This run uses the IHP SG13G2 PDK with a modified .lib file. The gates' delay, capacitance and power values were changed, so the results differ from those of the original IHP SG13G2. The other PDK files (.lef, .gds, wire RC) are unchanged.

## src/rtl/tm_master_req_queue.sv

```systemverilog
// tm_master_req_queue: request FIFO between a master and its credit/switch regulator
module tm_master_req_queue #(
  parameter int DEPTH = 8,
  parameter int DATA_WIDTH = 32,
  parameter int ADDRESS_WIDTH = 4,
  parameter int VC_ADDRESS_WIDTH = 2
) (
  input  logic                        clk,
  input  logic                        rst,
  input  logic                        in_valid,
  input  logic [DATA_WIDTH-1:0]       in_data,
  input  logic [ADDRESS_WIDTH-1:0]    in_dest,
  input  logic [VC_ADDRESS_WIDTH-1:0] in_vc,
  output logic                        in_ready,
  output logic                        send_valid,
  output logic [DATA_WIDTH-1:0]       send_data,
  output logic [ADDRESS_WIDTH-1:0]    send_dest,
  output logic [VC_ADDRESS_WIDTH-1:0] send_vc,
  input  logic                        send_ready,
  output logic [$clog2(DEPTH):0]      count,
  output logic                        head_switch
);
  localparam int AW = $clog2(DEPTH);
  logic [AW:0] wr_ptr, rd_ptr;
  logic [DATA_WIDTH-1:0] mem_data [DEPTH];
  logic [ADDRESS_WIDTH-1:0] mem_dest [DEPTH];
  logic [VC_ADDRESS_WIDTH-1:0] mem_vc [DEPTH];
  logic [ADDRESS_WIDTH-1:0] last_dest, head_dest;
  logic [VC_ADDRESS_WIDTH-1:0] last_vc, head_vc;
  logic empty, full, push, pop;
  always_comb begin
    empty = wr_ptr == rd_ptr;
    full = (wr_ptr[AW] != rd_ptr[AW]) && (wr_ptr[AW-1:0] == rd_ptr[AW-1:0]);
    push = in_valid && !full;
    pop = !empty && send_ready;
    head_dest = mem_dest[rd_ptr[AW-1:0]];
    head_vc = mem_vc[rd_ptr[AW-1:0]];
    in_ready = !full;
    send_valid = pop;
    send_data = mem_data[rd_ptr[AW-1:0]];
    send_dest = empty ? last_dest : head_dest;
    send_vc = empty ? last_vc : head_vc;
    count = wr_ptr - rd_ptr;
    head_switch = !empty && ({head_dest, head_vc} != {last_dest, last_vc});
  end
  always_ff @(posedge clk) begin
    if (rst) begin
      wr_ptr <= '0;
      rd_ptr <= '0;
      last_dest <= '0;
      last_vc <= '0;
    end else begin
      if (push) wr_ptr <= wr_ptr + 1'b1;
      if (pop) begin
        rd_ptr <= rd_ptr + 1'b1;
        last_dest <= head_dest;
        last_vc <= head_vc;
      end
    end
  end
  always_ff @(posedge clk) begin
    if (push) begin
      mem_data[wr_ptr[AW-1:0]] <= in_data;
      mem_dest[wr_ptr[AW-1:0]] <= in_dest;
      mem_vc[wr_ptr[AW-1:0]] <= in_vc;
    end
  end
endmodule

```

## config.mk

```make
export PLATFORM = ihp-sg13g2
export DESIGN_NAME = tm_master_req_queue
export DESIGN_NICKNAME = d
export VERILOG_FILES = /design/src/rtl/tm_master_req_queue.sv
export SDC_FILE = /design/constraint.sdc
export NUM_CORES = 1
export LEC_CHECK = 0
export CORE_ASPECT_RATIO = 0.7
export CORE_MARGIN = 20
export CORE_UTILIZATION = 60
export CTS_BUF_LIST = sg13g2_buf_2 sg13g2_buf_4 sg13g2_buf_8
export DETAILED_ROUTE_END_ITERATION = 8
export DONT_BUFFER_PORTS = 1
export LIB_FILES = /design/modified/sg13g2_stdcell_typ_1p20V_25C.lib
export PLACE_DENSITY = 0.8
export SETUP_SLACK_MARGIN = 0.15
export SLEW_MARGIN = 20
export SYNTH_ARGS = -nofsm -noshare
export SYNTH_HDL_FRONTEND = slang
export SYNTH_SLANG_ARGS = --single-unit
```

## constraint.sdc

```tcl
create_clock -name clk -period 4.6 [get_ports clk]
set_input_delay 1.15 -clock clk [delete_from_list [all_inputs] [get_ports clk]]
set_output_delay 1.15 -clock clk [all_outputs]
set_load 0.005 [all_outputs]
```

## ihp-sg13g2_excerpts/config.mk

```make
# From ihp-sg13g2/config.mk (excerpt)
# A value set with ?= is a default, which the design's own settings replace.
export DONT_USE_CELLS += \
sg13g2_lgcp_1 \
sg13g2_sighold \
sg13g2_slgcp_1 \
sg13g2_dfrbp_2
export CORE_MARGIN ?= 17.5
export PLACE_DENSITY ?= 0.65
export MIN_ROUTING_LAYER    ?= Metal2
export MAX_ROUTING_LAYER    ?= Metal5
```

## ihp-sg13g2_excerpts/tech.lef

```lef
# From ihp-sg13g2/lef/sg13g2_tech.lef (excerpt)
LAYER Metal1
  TYPE ROUTING ;
  DIRECTION HORIZONTAL ;
  PITCH 0.42 ;
  WIDTH 0.16 ;
END Metal1
LAYER Metal2
  TYPE ROUTING ;
  DIRECTION VERTICAL ;
  PITCH 0.48 ;
  WIDTH 0.20 ;
END Metal2
LAYER Metal3
  TYPE ROUTING ;
  DIRECTION HORIZONTAL ;
  PITCH 0.42 ;
  WIDTH 0.20 ;
END Metal3
LAYER Metal4
  TYPE ROUTING ;
  DIRECTION VERTICAL ;
  PITCH 0.48 ;
  WIDTH 0.20 ;
END Metal4
LAYER Metal5
  TYPE ROUTING ;
  DIRECTION HORIZONTAL ;
  PITCH 0.42 ;
  WIDTH 0.20 ;
END Metal5
# From ihp-sg13g2/lef/sg13g2_stdcell.lef (excerpt)
SITE CoreSite
  CLASS CORE ;
  SIZE 0.48 BY 3.78 ;
END CoreSite
```

## ihp-sg13g2_excerpts/setRC.tcl

```tcl
# From ihp-sg13g2/setRC.tcl (excerpt)
# kohm/um and pF/um, for estimates until the routed wires are extracted.
set_layer_rc -layer Metal2 -resistance 2.53519E-03 -capacitance 1.69121E-04
set_layer_rc -layer Metal3 -resistance 1.54329E-03 -capacitance 1.82832E-04
set_layer_rc -layer Metal4 -resistance 6.31424E-04 -capacitance 1.66454E-04
set_layer_rc -layer Metal5 -resistance 6.84051E-04 -capacitance 8.57431E-05
set_wire_rc -signal -resistance 2.07259E-03 -capacitance 1.73072E-04
set_wire_rc -clock -resistance 2.48603E-03 -capacitance 1.44812E-04
```

## ihp-sg13g2_excerpts/modified/cells.lib

```liberty
/* Modified .lib (not the original IHP SG13G2 values) */
/* An excerpt, not the whole library; the values are the modified ones that the flow read. Cells:
   for some kinds of gate, the type with the most instances after synthesis (run 1). Some cells of
   the worst setup path after layout (run 1) are included. Delay tables are given for some arcs of
   that path, cut to the rows and columns near its slews and loads. Where several tables fit an
   arc's edges, the slowest sets its delay; tables that set no delay on this path are left out. The
   other tables are samples, cut to their first index points. Other cells, attributes and tables are
   omitted. */
/* /design/modified/sg13g2_stdcell_typ_1p20V_25C.lib (modified) */
library (sg13g2_stdcell_typ_1p20V_25C) {
  delay_model : table_lookup;
  capacitive_load_unit (1,pf);
  leakage_power_unit : "1pW";
  time_unit : "1ns";
  voltage_unit : "1V";
  nom_voltage : 1.2;
  power_lut_template (POWER_7x7ds1) {
    variable_1 : input_transition_time;
    variable_2 : total_output_net_capacitance;
  }
  lu_table_template (TIMING_DELAY_7x7ds1) {
    variable_1 : input_net_transition;
    variable_2 : total_output_net_capacitance;
  }
  power_lut_template (passive_POWER_7x1ds1) {
    variable_1 : input_transition_time;
  }
  cell (sg13g2_a21oi_1) {
    area : 9.072;
    cell_leakage_power : 174.005;
    pin (Y) {
      direction : "output";
      function : "!((A1*A2)+B1)";
      timing () {
        related_pin : "A1";
        timing_sense : negative_unate;
        timing_type : combinational;
        cell_rise (TIMING_DELAY_7x7ds1) {
          index_1 ("0.0186, 0.0966, 0.174");
          index_2 ("0.001, 0.0234, 0.039");
          values ( \
            "0.0422192, 0.160833, 0.241862", \
            "0.065383, 0.190046, 0.271457", \
            "0.0780629, 0.214607, 0.297054" \
          );
        }
      }
    }
    pin (A1) {
      direction : "input";
      capacitance : 0.00268239;
    }
    pin (A2) {
      direction : "input";
      capacitance : 0.00271405;
    }
    pin (B1) {
      direction : "input";
      capacitance : 0.00256168;
    }
  }
  cell (sg13g2_buf_1) {
    area : 7.2576;
    cell_leakage_power : 208.499;
    pin (X) {
      direction : "output";
      function : "A";
      timing () {
        related_pin : "A";
        timing_sense : positive_unate;
        timing_type : combinational;
        cell_rise (TIMING_DELAY_7x7ds1) {
          index_1 ("0.174, 0.3294, 0.6408");
          index_2 ("0.039, 0.0648, 0.108, 0.18");
          values ( \
            "0.192909, 0.257651, 0.365807, 0.546216", \
            "0.221567, 0.286017, 0.394046, 0.574281", \
            "0.262905, 0.327273, 0.434901, 0.61502" \
          );
        }
      }
      internal_power () {
        related_pin : "A";
        rise_power (POWER_7x7ds1) {
          index_1 ("0.0186, 0.0966, 0.174");
          index_2 ("0.001, 0.0234, 0.039");
          values ( \
            "0.0078859, 0.0084517, 0.00843717", \
            "0.00751141, 0.00797517, 0.00808116", \
            "0.00756384, 0.00790405, 0.00791594" \
          );
        }
      }
    }
    pin (A) {
      direction : "input";
      capacitance : 0.00167491;
    }
  }
  cell (sg13g2_dfrbpq_1) {
    area : 48.9888;
    cell_leakage_power : 934.244;
    pin (Q) {
      direction : "output";
      function : "IQ";
      timing () {
        related_pin : "CLK";
        timing_sense : non_unate;
        timing_type : rising_edge;
        cell_rise (TIMING_DELAY_7x7ds1) {
          index_1 ("0.0186, 0.0966");
          index_2 ("0.039, 0.0648, 0.108");
          values ( \
            "0.235736, 0.2997, 0.406093", \
            "0.269789, 0.333435, 0.439898" \
          );
        }
      }
    }
    pin (CLK) {
      direction : "input";
      capacitance : 0.00218805;
      internal_power () {
        rise_power (passive_POWER_7x1ds1) {
          index_1 ("0.0186, 0.0966");
          values ( \
            "0.0143608, 0.0138587" \
          );
        }
      }
    }
    pin (D) {
      direction : "input";
      capacitance : 0.0011215;
    }
    pin (RESET_B) {
      direction : "input";
      capacitance : 0.00401846;
    }
    ff (IQ,IQN) {
      clear : "RESET_B'";
      clocked_on : "CLK";
      next_state : "D";
    }
  }
  cell (sg13g2_inv_1) {
    area : 5.4432;
    cell_leakage_power : 77.4939;
    pin (Y) {
      direction : "output";
      function : "!(A)";
      timing () {
        related_pin : "A";
        timing_sense : negative_unate;
        timing_type : combinational;
        cell_rise (TIMING_DELAY_7x7ds1) {
          index_1 ("0.0186, 0.0966, 0.174");
          index_2 ("0.001, 0.0234, 0.039");
          values ( \
            "0.0308471, 0.127345, 0.192206", \
            "0.0597501, 0.191068, 0.258513", \
            "0.074189, 0.241545, 0.316856" \
          );
        }
      }
    }
    pin (A) {
      direction : "input";
      capacitance : 0.00266673;
    }
  }
  cell (sg13g2_mux2_1) {
    area : 18.144;
    cell_leakage_power : 569.043;
    pin (X) {
      direction : "output";
      function : "(!S*A0)+(S*A1)";
      timing () {
        related_pin : "A0";
        timing_sense : positive_unate;
        timing_type : combinational;
        cell_fall (TIMING_DELAY_7x7ds1) {
          index_1 ("0.0186, 0.0966, 0.174");
          index_2 ("0.001, 0.0234");
          values ( \
            "0.10982, 0.193926", \
            "0.145525, 0.230864", \
            "0.172575, 0.260476" \
          );
        }
      }
      internal_power () {
        related_pin : "S";
        rise_power (POWER_7x7ds1) {
          index_1 ("0.0186, 0.0966");
          index_2 ("0.001, 0.0234");
          values ( \
            "0.0153397, 0.015983", \
            "0.0151854, 0.015796" \
          );
        }
      }
    }
    pin (A0) {
      direction : "input";
      capacitance : 0.00266933;
    }
    pin (A1) {
      direction : "input";
      capacitance : 0.00276923;
    }
    pin (S) {
      direction : "input";
      capacitance : 0.0048483;
    }
  }
  cell (sg13g2_mux4_1) {
    area : 38.1024;
    pin (X) {
      direction : "output";
      function : "(A0*(!S0*!S1))+(A1*(S0*!S1))+(A2*(!S0*S1))+(A3*(S0*S1))";
      timing () {
        related_pin : "S0";
        timing_sense : negative_unate;
        timing_type : combinational;
        when : "(A2 * !A3 * S1)";
        cell_fall (TIMING_DELAY_7x7ds1) {
          index_1 ("0.3294, 0.6408");
          index_2 ("0.001, 0.0234, 0.039");
          values ( \
            "0.335438, 0.42643, 0.47133", \
            "0.398177, 0.489472, 0.534222" \
          );
        }
      }
    }
    pin (A0) {
      direction : "input";
      capacitance : 0.0026711;
    }
    pin (A1) {
      direction : "input";
      capacitance : 0.00264935;
    }
    pin (A2) {
      direction : "input";
      capacitance : 0.00266981;
    }
    pin (A3) {
      direction : "input";
      capacitance : 0.0027291;
    }
    pin (S0) {
      direction : "input";
      capacitance : 0.00791883;
    }
    pin (S1) {
      direction : "input";
      capacitance : 0.00481733;
    }
  }
  cell (sg13g2_nand3b_1) {
    area : 12.7008;
    cell_leakage_power : 200.441;
    pin (Y) {
      direction : "output";
      function : "!(!A_N*B*C)";
      timing () {
        related_pin : "A_N";
        timing_sense : positive_unate;
        timing_type : combinational;
        cell_rise (TIMING_DELAY_7x7ds1) {
          index_1 ("0.0186, 0.0966");
          index_2 ("0.001, 0.0234");
          values ( \
            "0.0636932, 0.13862", \
            "0.102483, 0.178144" \
          );
        }
      }
    }
    pin (A_N) {
      direction : "input";
      capacitance : 0.00222256;
    }
    pin (B) {
      direction : "input";
      capacitance : 0.00297309;
    }
    pin (C) {
      direction : "input";
      capacitance : 0.00298984;
    }
  }
  cell (sg13g2_nor2_1) {
    area : 7.2576;
    cell_leakage_power : 88.7281;
    pin (Y) {
      direction : "output";
      function : "!(A+B)";
      timing () {
        related_pin : "A";
        timing_sense : negative_unate;
        timing_type : combinational;
        cell_rise (TIMING_DELAY_7x7ds1) {
          index_1 ("0.0186, 0.0966, 0.174");
          index_2 ("0.001, 0.0234");
          values ( \
            "0.0415284, 0.171188", \
            "0.0649545, 0.202", \
            "0.0776833, 0.228884" \
          );
        }
      }
    }
    pin (A) {
      direction : "input";
      capacitance : 0.00234132;
    }
    pin (B) {
      direction : "input";
      capacitance : 0.00224768;
    }
  }
  cell (sg13g2_o21ai_1) {
    area : 9.072;
    cell_leakage_power : 219.087;
    pin (Y) {
      direction : "output";
      function : "!((A1+A2)*B1)";
      timing () {
        related_pin : "A1";
        timing_sense : negative_unate;
        timing_type : combinational;
        cell_rise (TIMING_DELAY_7x7ds1) {
          index_1 ("0.0186, 0.0966");
          index_2 ("0.001, 0.0234");
          values ( \
            "0.0842203, 0.28177", \
            "0.120139, 0.3226" \
          );
        }
      }
    }
    pin (A1) {
      direction : "input";
      capacitance : 0.0030344;
    }
    pin (A2) {
      direction : "input";
      capacitance : 0.00300654;
    }
    pin (B1) {
      direction : "input";
      capacitance : 0.00288867;
    }
  }
  cell (sg13g2_or3_1) {
    area : 12.7008;
    cell_leakage_power : 142.65;
    pin (X) {
      direction : "output";
      function : "(A+B+C)";
      timing () {
        related_pin : "A";
        timing_sense : positive_unate;
        timing_type : combinational;
        cell_rise (TIMING_DELAY_7x7ds1) {
          index_1 ("0.0186, 0.0966");
          index_2 ("0.001, 0.0234");
          values ( \
            "0.0916701, 0.18772", \
            "0.149728, 0.246337" \
          );
        }
      }
    }
    pin (A) {
      direction : "input";
      capacitance : 0.00181596;
    }
    pin (B) {
      direction : "input";
      capacitance : 0.00176934;
    }
    pin (C) {
      direction : "input";
      capacitance : 0.00168216;
    }
  }
  cell (sg13g2_tiehi) {
    area : 7.2576;
    cell_leakage_power : 65.6147;
    pin (L_HI) {
      direction : "output";
      function : "1";
    }
  }
  cell (sg13g2_xnor2_1) {
    area : 14.5152;
    cell_leakage_power : 220.087;
    pin (Y) {
      direction : "output";
      function : "!(A^B)";
      timing () {
        related_pin : "A";
        timing_sense : non_unate;
        timing_type : combinational;
        cell_rise (TIMING_DELAY_7x7ds1) {
          index_1 ("0.0186, 0.0966");
          index_2 ("0.001, 0.0234, 0.039");
          values ( \
            "0.0897536, 0.307585, 0.455973", \
            "0.135197, 0.360662, 0.50965" \
          );
        }
      }
    }
    pin (A) {
      direction : "input";
      capacitance : 0.0047223;
    }
    pin (B) {
      direction : "input";
      capacitance : 0.00427418;
    }
  }
}
```

Results with the modified .lib:
Word level (Yosys, flattened, before mapping)
Memories as Yosys holds them, arrays and structs flattened. A register that Yosys moved wholly into a read port is not among the register bits.
Cells that the tools add are included.
{ "classes": {"n_addsub": 3, "multipliers": 0, "div_mod_pow": 0, "order_cmp": 0, "eq_ne": 4, "n_shift": 0, "n_mux": 10, "bitwise": 0, "reduce_logical": 6} }
{ "ops": {"columns": ["cell", "count"], "rows": [
  ["2-to-1 mux 3 bit", 6],
  ["adder 4 x 1 -> 4 bit, second input constant", 2],
  ["inequality test 6 bit", 1],
  ["== test 4 bit", 1],
  ["logical AND 1 bit", 4],
  ["2-to-1 mux 4 bit", 1],
  ["subtractor 4 bit", 1],
  ["== test 3 bit", 1],
  ["logical NOT 1 bit", 2],
  ["2-to-1 mux 1 bit", 2],
  ["2-to-1 mux 2 bit", 1],
  ["inequality test 1 bit", 1]
]} }
{ "totals": {"reg_bits": 14, "latch_bits": 0, "mem_bits_rw": 304, "romBits": 0, "out_inout_bits": 45, "word_cells": 30, "mem_count": 3} }
{ "mem_list": {"columns": ["memory", "depth", "word_bits", "rd", "rd_clocked_by_memory_dff", "wr", "line_no", "text"], "rows": [
  ["mem_data", 8, 32, 1, 1, 1, "25", "logic [DATA_WIDTH-1:0] mem_data [DEPTH];"],
  ["mem_dest", 8, 4, 1, 1, 1, "26", "logic [ADDRESS_WIDTH-1:0] mem_dest [DEPTH];"],
  ["mem_vc", 8, 2, 1, 1, 1, "27", "logic [VC_ADDRESS_WIDTH-1:0] mem_vc [DEPTH];"]
]} }

Logic depth before layout (Yosys ltp)
Gate-level depths: netlist (run 1).
{ "depth": {"word_depth": 6, "depth_mapped": 11, "ltp_nobuf": 6} }

Worst setup path after synthesis (run 1)
OpenSTA, ideal clock, no wires.
{ "synth_path": {"path_kind": "input-to-output", "from": "in send_ready", "to": "out send_valid", "arrival_time_ns": 1.316, "required_time_ns": 3.450, "slack_ns": 2.134, "stages": 2, "path_buffers": 0, "path_cell_list": "nand2_2 > inv_4"} }
{ "synth_via": {"elab_chain_len": 1} }
{ "synth_rtl": {"columns": ["element", "line_no", "text"], "rows": [
  ["start, declared", "19", "input logic send_ready,"],
  ["logical AND 1 bit", "35", "pop = !empty && send_ready;"],
  ["end, declared", "15", "output logic send_valid,"]
]} }
No other way between the ends.

Cells and area after synthesis (run 1), for the excerpt's cell types
{ "synth_cell_usage": {"columns": ["lib_cell", "count", "total_area_um2"], "rows": [
  ["mux2_1", 349, 6332.3],
  ["dfrbpq_1", 321, 15725.4],
  ["mux4_1", 76, 2895.8],
  ["buf_1", 54, 391.9],
  ["nor2_1", 20, 145.2],
  ["xnor2_1", 11, 159.7],
  ["a21oi_1", 5, 45.4],
  ["inv_1", 5, 27.2],
  ["nand3b_1", 4, 50.8],
  ["or3_1", 2, 25.4],
  ["o21ai_1", 2, 18.1],
  ["tiehi", 1, 7.3],
  ["types not in the excerpt (15)", 88, 1658.4],
  ["all cells", 938, 27482.7]
]} }

Worst setup path after layout (run 1), arc by arc
With extracted wires. A load is pins plus wire; the timer also models wire resistance, so a delay can differ from the table's value at that load.
{ "layout_launch": {"path_kind": "reg-to-output", "launch_clock_arrival_ns": 0.2344} }
{ "layout_path_arcs": {"columns": ["lib_cell", "arc", "edges", "input_wire_delay_ns", "input_transition_ns", "fanout", "output_load_pF", "arc_delay_ns", "out_arrival_ns"], "rows": [
  ["dfrbpq_1", "CLK->Q", "rise->rise", 0.0000, 0.0251, 8, 0.0787, 0.3355, 0.5699],
  ["buf_1", "A->X", "rise->rise", 0.0021, 0.2860, 8, 0.0839, 0.3242, 0.8962],
  ["buf_1", "A->X", "rise->rise", 0.0034, 0.3104, 8, 0.0828, 0.3263, 1.2259],
  ["buf_1", "A->X", "rise->rise", 0.0030, 0.3064, 8, 0.0936, 0.3528, 1.5816],
  ["mux4_1", "S0->X", "rise->fall", 0.0010, 0.3452, 1, 0.0067, 0.3616, 1.9442],
  ["mux2_1", "A0->X", "fall->fall", 0.0001, 0.0609, 1, 0.0202, 0.2013, 2.1456]
]} }
{ "layout_path_end": {"arrival_time_ns": 2.1462, "required_time_ns": 3.4500, "slack_ns": 1.3038} }

Results with the modified .lib:
==> results of run 1 <==
placed cells by master (no fill, tap or decap):
cell type and count:
mux2_1 349, xor2_1 8, dfrbpq_1 321, buf_2 1
xnor2_1 11, nand3b_1 4, buf_1 70, a21oi_1 5
nor2_2 2, inv_4 2, nor3_1 6, or3_1 2
nor3_2 2, buf_8 57, nor2_1 20, o21ai_1 2
inv_1 6, tiehi 321, mux4_1 76, nand4_1 4
nor4_1 1, nand2_2 1, nand3_1 3, nor2b_1 2
nand2_1 4
cell usage after synthesis (all sizes together):
cell / count
nor3: 8
nand3b: 4
nor2b: 2
mux4: 76
inv: 6
or3: 2
nand2: 5
dfrbpq: 321
nor4: 1
xor2: 8
mux2: 349
buf: 108
a21oi: 5
nand3: 3
o21ai: 2
xnor2: 11
tiehi: 1
nor2: 22
nand4: 4
how the worst min path moves through the flow:
stage / start / to / slack, ps / cells past startpoint
3_3_place_gp: last_dest[0]$_SDFFE_PP0P_ / last_dest[0]$_SDFFE_PP0P_ / 280 / 2
3_5_place_dp: last_vc[1]$_SDFFE_PP0P_ / last_vc[1]$_SDFFE_PP0P_ / 290 / 2
4_1_cts: last_vc[1]$_SDFFE_PP0P_ / last_vc[1]$_SDFFE_PP0P_ / 300 / 2
6_report: last_vc[0]$_SDFFE_PP0P_ / last_vc[0]$_SDFFE_PP0P_ / 300 / 2
2_1_floorplan: last_dest[0]$_SDFFE_PP0P_ / last_dest[0]$_SDFFE_PP0P_ / 270 / 2
5_1_grt: mem_dest[0][1]$_DFFE_PP_ / mem_dest[0][1]$_DFFE_PP_ / 310 / 1
routing by layer:
layer   share of wire (%)  wire, um
Metal2                 48     20200
Metal3                 52     21700
Metal4               0.52       220
Metal5                  0         0
report_power, final:
| group | switching, mW | internal [mW] |
|---|---|---|
| clock network | 0.593 | 1.26 |
| registers | 0.173 | 5.75 |
| logic | 0.293 | 0.849 |
| total | 1.06 | 7.86 |
cell type report:
type	count	area (um^2)	share of cell area, %
Sequential cell	321	15700	52.4
Tie cell	321	2330	7.76
Clock inverter	2	16.3	0.0544
Clock buffer	57	1340	4.48
Timing Repair Buffer	71	517	1.72
Multi-Input combinational cell	502	10000	33.4
Inverter	6	38.1	0.127
logic make-up (layout without fill, tap and decap cells):
| group | Yosys count | after routing | share of synthesized area [%] |
|---|---|---|---|
| flops | 321 | 321 | 57.2 |
| buf+inv | 114 | 136 | 6.23 |
| other cells | 1 | 321 | 0.0264 |
| simple gates | 51 | 51 | 1.71 |
| compound gates | 7 | 7 | 0.231 |
| xor+xnor | 19 | 19 | 1.00 |
| mux | 425 | 425 | 33.6 |
through the flow:
step | instance area (um^2) | power, mW | utilization [%]
after floorplan | 29800 | 6.94 | -
after global placement | 28600 | 7.08 | 64.5
after detailed placement | 28600 | 7.10 | 64.5
after CTS | 30000 | 8.95 | 67.6
after global routing | 30000 | 9.15 | 67.6
final | 30000 | 8.92 | 67.6
registers in the layout, indices dropped and copies added, names as in the netlist, named ones only:
name / cells
mem_data: 256
wr_ptr: 4
rd_ptr: 4
last_vc: 2
mem_dest: 32
mem_vc: 16
last_dest: 4
tightest hold or removal path, stage by stage (launching register included):
cell and delay, ps:
dfrbpq_1 170, nor2_1 60, nor3_1 40
==> impl_metrics.ini, run 1 <==
[worst_setup_path]
cp_data_arrival_time_ps = 2150
worst_setup_path_end_kind = output pin
path_common_cell = buf_1
crit_path_end = send_data[24]
worst-setup-path-type = register to output pin
worst_setup_path_start_kind = register
cp_num_buf_inv = 3
reg2reg_depth = 8
r2r-end = mem_data[0][23]$_DFFE_PP_
worstReg2RegStart = wr_ptr[2]$_SDFFE_PP0P_
critPathRequiredTime_ps = 3450
worst_path_dominant_cell_family = buffers and inverters
cp_max_fo = 8
crit_slowest_cell = mux4_1
cp_slowest_stage_delay_ps = 360
timing.reg2reg.setup_slack_ps = 1960
timing.critical_path.depth = 5
critical_path.cell_chain = buf_1 > buf_1 > buf_1 > mux4_1 > mux2_1

[grt]
layer_with_the_highest_usage = Metal2
grt_antenna_before_repair = 0
grt_pass1_wl_mm = 64.8
grt_overflow = 0
gr-usage-all-layers_pct = 8.56
global_route.usage.metal4_pct = 0.0334
maximum_number_of_pins_on_one_net_before_global_route_repair = 17
grt_pass1_vias = 8748
metal3_usage_pct = 16.2
metal2_track_utilization_from_global_routing_pct = 18.2

[sta]
setup_tns_ps = 0
rsz0062_at_grt = false
max_clock_freq_mhz = 303
period_share_pct = 71.7
report.final.slew_viol_count = 0
max_slew_margin_pct = 72.9
post_layout_min_period_ps = 3300
hold_slack_ps = 300
setup_viol_count_final = 0
layout_setup_ws_ps = 1300
number_of_max_fanout_violations_in_the_final_report = 0
timing.final.hold_violations = 0
worstMarginPinSlew_ps = 678
final.setup_skew_ps = 6.75

[final_layout]
layout-area-overhead-vs-synth_pct = 9.19
drive_gt1_share_pct = 5.08
fillCellCount = 1829
insertedDiodeCount = 0
finalNetCount = 1315
non_filler_cells_final = 1280

[die]
tap-cell-count = 0
initial_utilization_pct = 61.9
num_io_pins = 87
coreArea_um2 = 44400
die_height_um = 219
die_area_um2 = 64800
floorplan.rows = 46
die_x_um = 296

[yosys]
synth_seq_area_share_pct = 57.2
synthDistinctLibCells = 27
synth_area_leaders = dfrbpq_1 57%, mux2_1 23%, mux4_1 11%
yosys.area.top_type_share_pct = 57.2
netlist.top_cell.by_area = dfrbpq_1
yosys_reg_bits = 321
cell_area_after_technology_mapping_um2 = 27500
synth-warning-count = 1
syn-mean-instance-area_um2 = 29.3
syn-instance-count = 938

[routing]
routed-via-count = 7632
routed_wl_mm = 42.1
route.detailed.drc = 0
final_antenna_net_count = 0
drt_pass1_iterations = 4
first_drt_iteration_drcs = 171
route.detailed.wl_per_inst_um = 32.9
drt-vias-per-instance = 5.96

[clocking]
clockRootBuffer = buf_8
number_of_buffers_created_by_cts = 50
cts_post_setup_buffers_inserted = 0
cts.hold.buffers_added = 0
clkSinkCount = 321
htree_levels = 3
tritoncts = done
clkLatencyLatePin_ps = 240
clockBufferDepth = 3
worst_setup_hold_path_clk_slew_ps = 30
postCtsResizedCells = 0

[pwr]
irDropWorstVdd_v = 0.00322
power_density_nw_per_um2 = 297
standby_leakage_power_nw = 1530

[min_path]
holdCritPathClass = register to register

[placed_design]
dp_worst_setup_slack_ps = 1530
dp.final_hpwl_mm = 31.1
dp.cells = 1221
io_buffer_count = 0
place.gp.congestion = 0.511

[job]
max-cap-violations = 0

[outcome]
outcome = complete, no violations
Note: power is estimated with default switching activity, not from simulation.
==> run 2: changes to the inputs <==
--- a/config.mk
+++ b/config.mk
@@ -5,6 +5,7 @@
 export SDC_FILE = /design/constraint.sdc
 export NUM_CORES = 1
 export LEC_CHECK = 0
+export ABC_AREA = 1
 export CORE_ASPECT_RATIO = 0.7
 export CORE_MARGIN = 20
 export CORE_UTILIZATION = 60
@@ -12,7 +13,7 @@
 export DETAILED_ROUTE_END_ITERATION = 8
 export DONT_BUFFER_PORTS = 1
 export LIB_FILES = /design/modified/sg13g2_stdcell_typ_1p20V_25C.lib
-export PLACE_DENSITY = 0.8
+export PLACE_DENSITY = 0.79
 export SETUP_SLACK_MARGIN = 0.15
 export SLEW_MARGIN = 20
 export SYNTH_ARGS = -nofsm -noshare
==> constraint.sdc (replaced) <==
create_clock -name clk -period 3.4 [get_ports clk]
set_input_delay 0.85 -clock clk [delete_from_list [all_inputs] [get_ports clk]]
set_output_delay 0.85 -clock clk [all_outputs]
set_load 0.005 [all_outputs]
Results with the modified .lib:
==> run 2 against run 1 <==
  * Design area grew 17%
  * Register-to-register slack lost 860 ps
  * Synthesized area grew 22%
  * Via count grew 89%
  * Worst hold slack lost 50 ps
  * Sequential power grew 36%
  * First-iteration DRC count grew to 4.3 times the previous value
  * Clock power grew 38%
  * Setup slack lost 530 ps
  * Count of clock-buffer cells in the layout is the same
  * Die area grew 19%
  * Critical endpoint is now send_data[22]
  * Critical path type unchanged
  * Combinational power grew 26%
==> impl_metrics.ini, run 2 <==
[outcome]
outcome = complete, no violations

[sta]
worstMarginPinSlew_ps = 468
max_slew_margin_pct = 81.3
period_share_pct = 77.3
report.final.slew_viol_count = 0
final.setup_skew_ps = 4.99
timing.final.hold_violations = 0
setup_tns_ps = 0
layout_setup_ws_ps = 773
setup_viol_count_final = 0
max_clock_freq_mhz = 381
number_of_max_fanout_violations_in_the_final_report = 0
rsz0062_at_grt = false
post_layout_min_period_ps = 2630

[yosys]
netlist.top_cell.by_area = dfrbpq_1
synth-warning-count = 1
synthDistinctLibCells = 26
synth_area_leaders = dfrbpq_1 47%, a21oi_1 12%, nor2_2 10%
synth.most_common_cell = a21oi_1
netlist_top_cells_count = 436 x a21oi_1, 434 x nor2_1, 324 x nor2_2
synth_seq_area_share_pct = 46.7
syn-instance-count = 2114
yosys.area.top_type_share_pct = 46.7
yosys_reg_bits = 321
synth_top_flop_cell = dfrbpq_1
cell_area_after_technology_mapping_um2 = 33600
syn-mean-instance-area_um2 = 15.9

[final_layout]
number_of_flip_flops_in_the_largest_register = 256
insertedDiodeCount = 0
seqCellArea_um2 = 15700
multi_input_comb_area_um2 = 13600
most_common_cell_after_layout_fill_and_taps_aside = a21oi_1
finalNetCount = 2541
non_filler_cells_final = 2507
fillCellCount = 2811
post-route-cell-area_um2 = 35200
drive_gt1_share_pct = 16.2
layout-area-overhead-vs-synth_pct = 4.71
post-route-util_pct = 64.6
most-common-layout-cells = 436 x a21oi_1, 434 x nor2_1, 324 x nor2_2

[worst_setup_path]
cp_slowest_stage_delay_ps = 200
cp_data_arrival_time_ps = 1780
worst_path_dominant_cell_family = buffers and inverters
path_common_cell = buf_1
cp_max_fo = 8
cp_num_buf_inv = 6
crit_slowest_cell = dfrbpq_1
critPathRequiredTime_ps = 2550
critical_path.cell_chain = buf_1 > buf_1 > buf_1 > buf_1 > buf_1 > buf_1 > nand2_1 > o21ai_1 > a21oi_1 > a22oi_1
worst_setup_path_start_kind = register
worst_setup_path_end_kind = output pin
worst-setup-path-type = register to output pin

[pwr]
standby_leakage_power_nw = 1730
power_density_nw_per_um2 = 342
irDropWorstVdd_v = 0.00469

[min_path]
holdCritPathClass = register to register

[placed_design]
dp.final_hpwl_mm = 48.4
io_buffer_count = 0
dp_worst_setup_slack_ps = 1020
dp.cells = 2447
dpl_cell_area_um2 = 33900
place.gp.congestion = 0.477

[die]
die_area_um2 = 76900
num_io_pins = 87
die_x_um = 323
initial_utilization_pct = 61.7
die_height_um = 238
coreArea_um2 = 54500
floorplan.rows = 51
tap-cell-count = 0

[grt]
gr-usage-all-layers_pct = 10.7
grt_antenna_before_repair = 0
grt_pass1_wl_mm = 101
maximum_number_of_pins_on_one_net_before_global_route_repair = 16
grt_overflow = 0
grt_pass1_vias = 15000

[clocking]
tritoncts = done
clockRootBuffer = buf_8
clockBufferDepth = 3
cts_post_setup_buffers_inserted = 0
worst_setup_hold_path_clk_slew_ps = 30
htree_levels = 3
cts.hold.buffers_added = 0
number_of_buffers_created_by_cts = 50
clkSinkCount = 321
clkLatencyLatePin_ps = 250
postCtsResizedCells = 0

[routing]
drt_pass1_iterations = 4
route.detailed.drc = 0
routed-via-count = 14400
drt-vias-per-instance = 5.76
route.detailed.wl_per_inst_um = 25.5
routed_wl_mm = 63.9
first_drt_iteration_drcs = 738
final_antenna_net_count = 0

[job]
max-cap-violations = 0
## run 2: final timing paths
kind / from / endpoint / slack [ps] / depth (start not counted)
max: register / send_data[22] / 770 / 10
min: mem_data[3][1]$_DFFE_PP_ / mem_data[3][1]$_DFFE_PP_ / 250 / 2
max reg2reg: wr_ptr[0]$_SDFFE_PP0P_ / mem_data[5][21]$_DFFE_PP_ / 1100 / 12
min reg2reg: mem_data[3][1]$_DFFE_PP_ / mem_data[3][1]$_DFFE_PP_ / 250 / 2
## run 2: final cells by class
type                    count  area share (%)
flip-flops and latches    321            44.6
multi-input cells        1482            38.6
inverters                  98            1.61
repair buffers            225            4.64
clock inverters             3          0.0618
tie cells                 321            6.61
clock buffers              57            3.82
## run 2: logic make-up (layout without fill, tap and decap cells)
logic type | Yosys count | count (layout) | share of synthesized area (%)
flip-flops | 321 | 321 | 46.7
buffers and inverters | 310 | 383 | 12.8
other | 1 | 321 | 0.0216
XOR/XNOR | 10 | 10 | 0.431
AND/OR/NAND/NOR | 895 | 895 | 23.3
multiplexers | 32 | 32 | 1.73
AO/OA/AOI/OAI | 545 | 545 | 15.0
## run 2: routing by layer
layer | vias to the layer above | wire [um] | GRT usage, %
Metal4 | 0 | 1360 | 0
Metal2 | 6688 | 32100 | 24.6
Metal3 | 242 | 30400 | 18.7
Metal5 | - | 0 | 0
Metal1 | 7511 | - | -
## run 2: report_power, final
| part | switching (mW) | internal (mW) |
|---|---|---|
| Clock | 0.842 | 1.71 |
| Sequential | 0.237 | 7.84 |
| Combinational | 0.717 | 0.722 |
## run 2: worst min-delay path: cells and delay by family, from the launching register on
kind / cells / cell delay [ps]
and+or+nand+nor: 1 / 30
DFF: 1 / 160
AOI/OAI and AO/OA: 1 / 40
## run 2: through the flow
| step | total power [mW] | hold WS [ps] |
|---|---|---|
| floorplan | 9.31 | 230 |
| global placement | 9.47 | 237 |
| detailed placement | 9.55 | 241 |
| CTS | 12.1 | 249 |
| global route | 12.4 | 261 |
| finish | 12.1 | 249 |
==> run 3: changes to the inputs <==
==> constraint.sdc (replaced) <==
create_clock -name clk -period 2.7 [get_ports clk]
set_input_delay 0.675 -clock clk [delete_from_list [all_inputs] [get_ports clk]]
set_output_delay 0.675 -clock clk [all_outputs]
set_load 0.005 [all_outputs]
Results with the modified .lib:
==> run 3 against run 2 <==
  * Cell count about the same
  * Utilization increased by 0.053 points
  * Die area stayed put
  * Wire length is 1.2% higher
  * Sequential power increased by 26%
  * Clock power increased by 26%
  * Critical path depth is 3 lower
  * Via count fell by 0.31%
  * Design area about the same
  * Sequential cell count unchanged
  * Combinational power grew 27%
  * Largest power group unchanged
  * Highest routed layer is now Metal5
==> impl_metrics.ini, run 3 (synthesis results as in run 2) <==
[outcome]
outcome = complete, no violations

[sta]
timing.final.hold_violations = 0
post_layout_min_period_ps = 2360
period_share_pct = 87.2
layout_setup_ws_ps = 345
setup_viol_count_final = 0
number_of_max_fanout_violations_in_the_final_report = 0
rsz0062_at_grt = false
max_clock_freq_mhz = 425
worstMarginPinSlew_ps = 568
max_slew_margin_pct = 77.4
report.final.slew_viol_count = 0
final.setup_skew_ps = 7.71
hold_slack_ps = 247
setup_tns_ps = 0

[worst_setup_path]
worst_path_dominant_cell_family = buffers and inverters
worst_setup_path_end_kind = output pin
worst_setup_path_start_kind = register
reg2reg_depth = 11
cp_slowest_stage_delay_ps = 210
worst-setup-path-type = register to output pin
r2r-end = mem_data[7][8]$_DFFE_PP_
crit_slowest_cell = buf_1
critPathRequiredTime_ps = 2030
worstReg2RegStart = wr_ptr[0]$_SDFFE_PP0P_
cp_max_fo = 8
critical_path.cell_chain = buf_1 > buf_1 > buf_1 > buf_1 > mux2_1 > a21oi_1 > a22oi_1
cp_num_buf_inv = 4
cp_data_arrival_time_ps = 1680
path_common_cell = buf_1
timing.reg2reg.setup_slack_ps = 540

[final_layout]
most-common-layout-cells = 436 x a21oi_1, 434 x nor2_1, 324 x nor2_2
number_of_flip_flops_in_the_largest_register = 256
layout-area-overhead-vs-synth_pct = 4.80
post-route-util_pct = 64.7
post-route-cell-area_um2 = 35300
insertedDiodeCount = 0
finalNetCount = 2543
most_common_cell_after_layout_fill_and_taps_aside = a21oi_1
drive_gt1_share_pct = 16.5

[placed_design]
dp.final_hpwl_mm = 49.1
dp_worst_setup_slack_ps = 572
io_buffer_count = 0
place.gp.congestion = 0.479
dpl_cell_area_um2 = 33900

[pwr]
irDropWorstVdd_v = 0.00838
standby_leakage_power_nw = 1730
power_density_nw_per_um2 = 432

[routing]
routed-via-count = 14400
route.detailed.drc = 0
drt-vias-per-instance = 5.74
routed_wl_mm = 64.6
first_drt_iteration_drcs = 746
route.detailed.wl_per_inst_um = 25.8
final_antenna_net_count = 0
drt_pass1_iterations = 4

[clocking]
number_of_buffers_created_by_cts = 50
tritoncts = done
cts_post_setup_buffers_inserted = 0
clkSinkCount = 321
clkLatencyLatePin_ps = 250
cts.hold.buffers_added = 0
clockBufferDepth = 3
htree_levels = 3
clockRootBuffer = buf_8
worst_setup_hold_path_clk_slew_ps = 30

[min_path]
hold_depth = 2
worst_hold_startpoint = mem_vc[5][1]$_DFFE_PP_
worst_hold_path.endpoint = mem_vc[5][1]$_DFFE_PP_
holdCritPathClass = register to register

[grt]
grt_overflow = 0
maximum_number_of_pins_on_one_net_before_global_route_repair = 16
grt_pass1_wl_mm = 101
gr-usage-all-layers_pct = 10.8
grt_antenna_before_repair = 0
grt_pass1_vias = 14800

[die]
die_x_um = 323
tap-cell-count = 0
die_area_um2 = 76900
initial_utilization_pct = 61.7
coreArea_um2 = 54500
num_io_pins = 87
die_height_um = 238
floorplan.rows = 51

[job]
max-cap-violations = 0
[run 3: final cells by class]
type / instances / area, um^2
fill: 2835 / 19200
sequential: 321 / 15700
multi-input combinational: 1482 / 13600
tie: 321 / 2330
timing repair buffer: 227 / 1660
clock buffer: 57 / 1340
inverter: 98 / 566
clock inverter: 3 / 21.8
[run 3: repair_timing]
item,CTS,global route
hold endpoints to repair,0,0
gates resized for setup,0,1
setup endpoints to repair,0,2
[run 3: worst max path at each step]
| stage | startpoint | endpoint | slack, ps | cells past startpoint |
|---|---|---|---|---|
| final | register | send_data[23] | 340 | 7 |
| after floorplan | register | send_data[10] | 1030 | 8 |
| after CTS | register | send_data[15] | 270 | 9 |
| after global placement | register | send_data[15] | 580 | 9 |
| after detailed placement | register | send_data[15] | 570 | 9 |
| after global routing | register | send_data[19] | 200 | 9 |
[run 3: tightest hold or removal path, stage by stage, from the launching register on]
cell      delay, ps
dfrbpq_1        150
a21oi_1          40
nor2_1           30
[run 3: stage by stage]
stage          cells  power, mW
4_1_cts         2509       15.2
5_1_grt         2509       15.7
6_report        2509       15.2
2_1_floorplan   2434       11.7
3_3_place_gp    2449       11.9
3_5_place_dp    2449       12.0
[run 3: report_power, final]
part / internal, mW / switching, mW
clock: 2.15 / 1.07
combinational: 0.913 / 0.922
sequential: 9.87 / 0.302
[run 3: metal layers]
metal / global-route usage [%] / routed length, um / vias up
Metal2: 24.6 / 32000 / 6556
Metal3: 19.0 / 31000 / 306
Metal4: 0.0219 / 1530 / 9
Metal1: - / - / 7525
Metal5: 0 / 62 / -
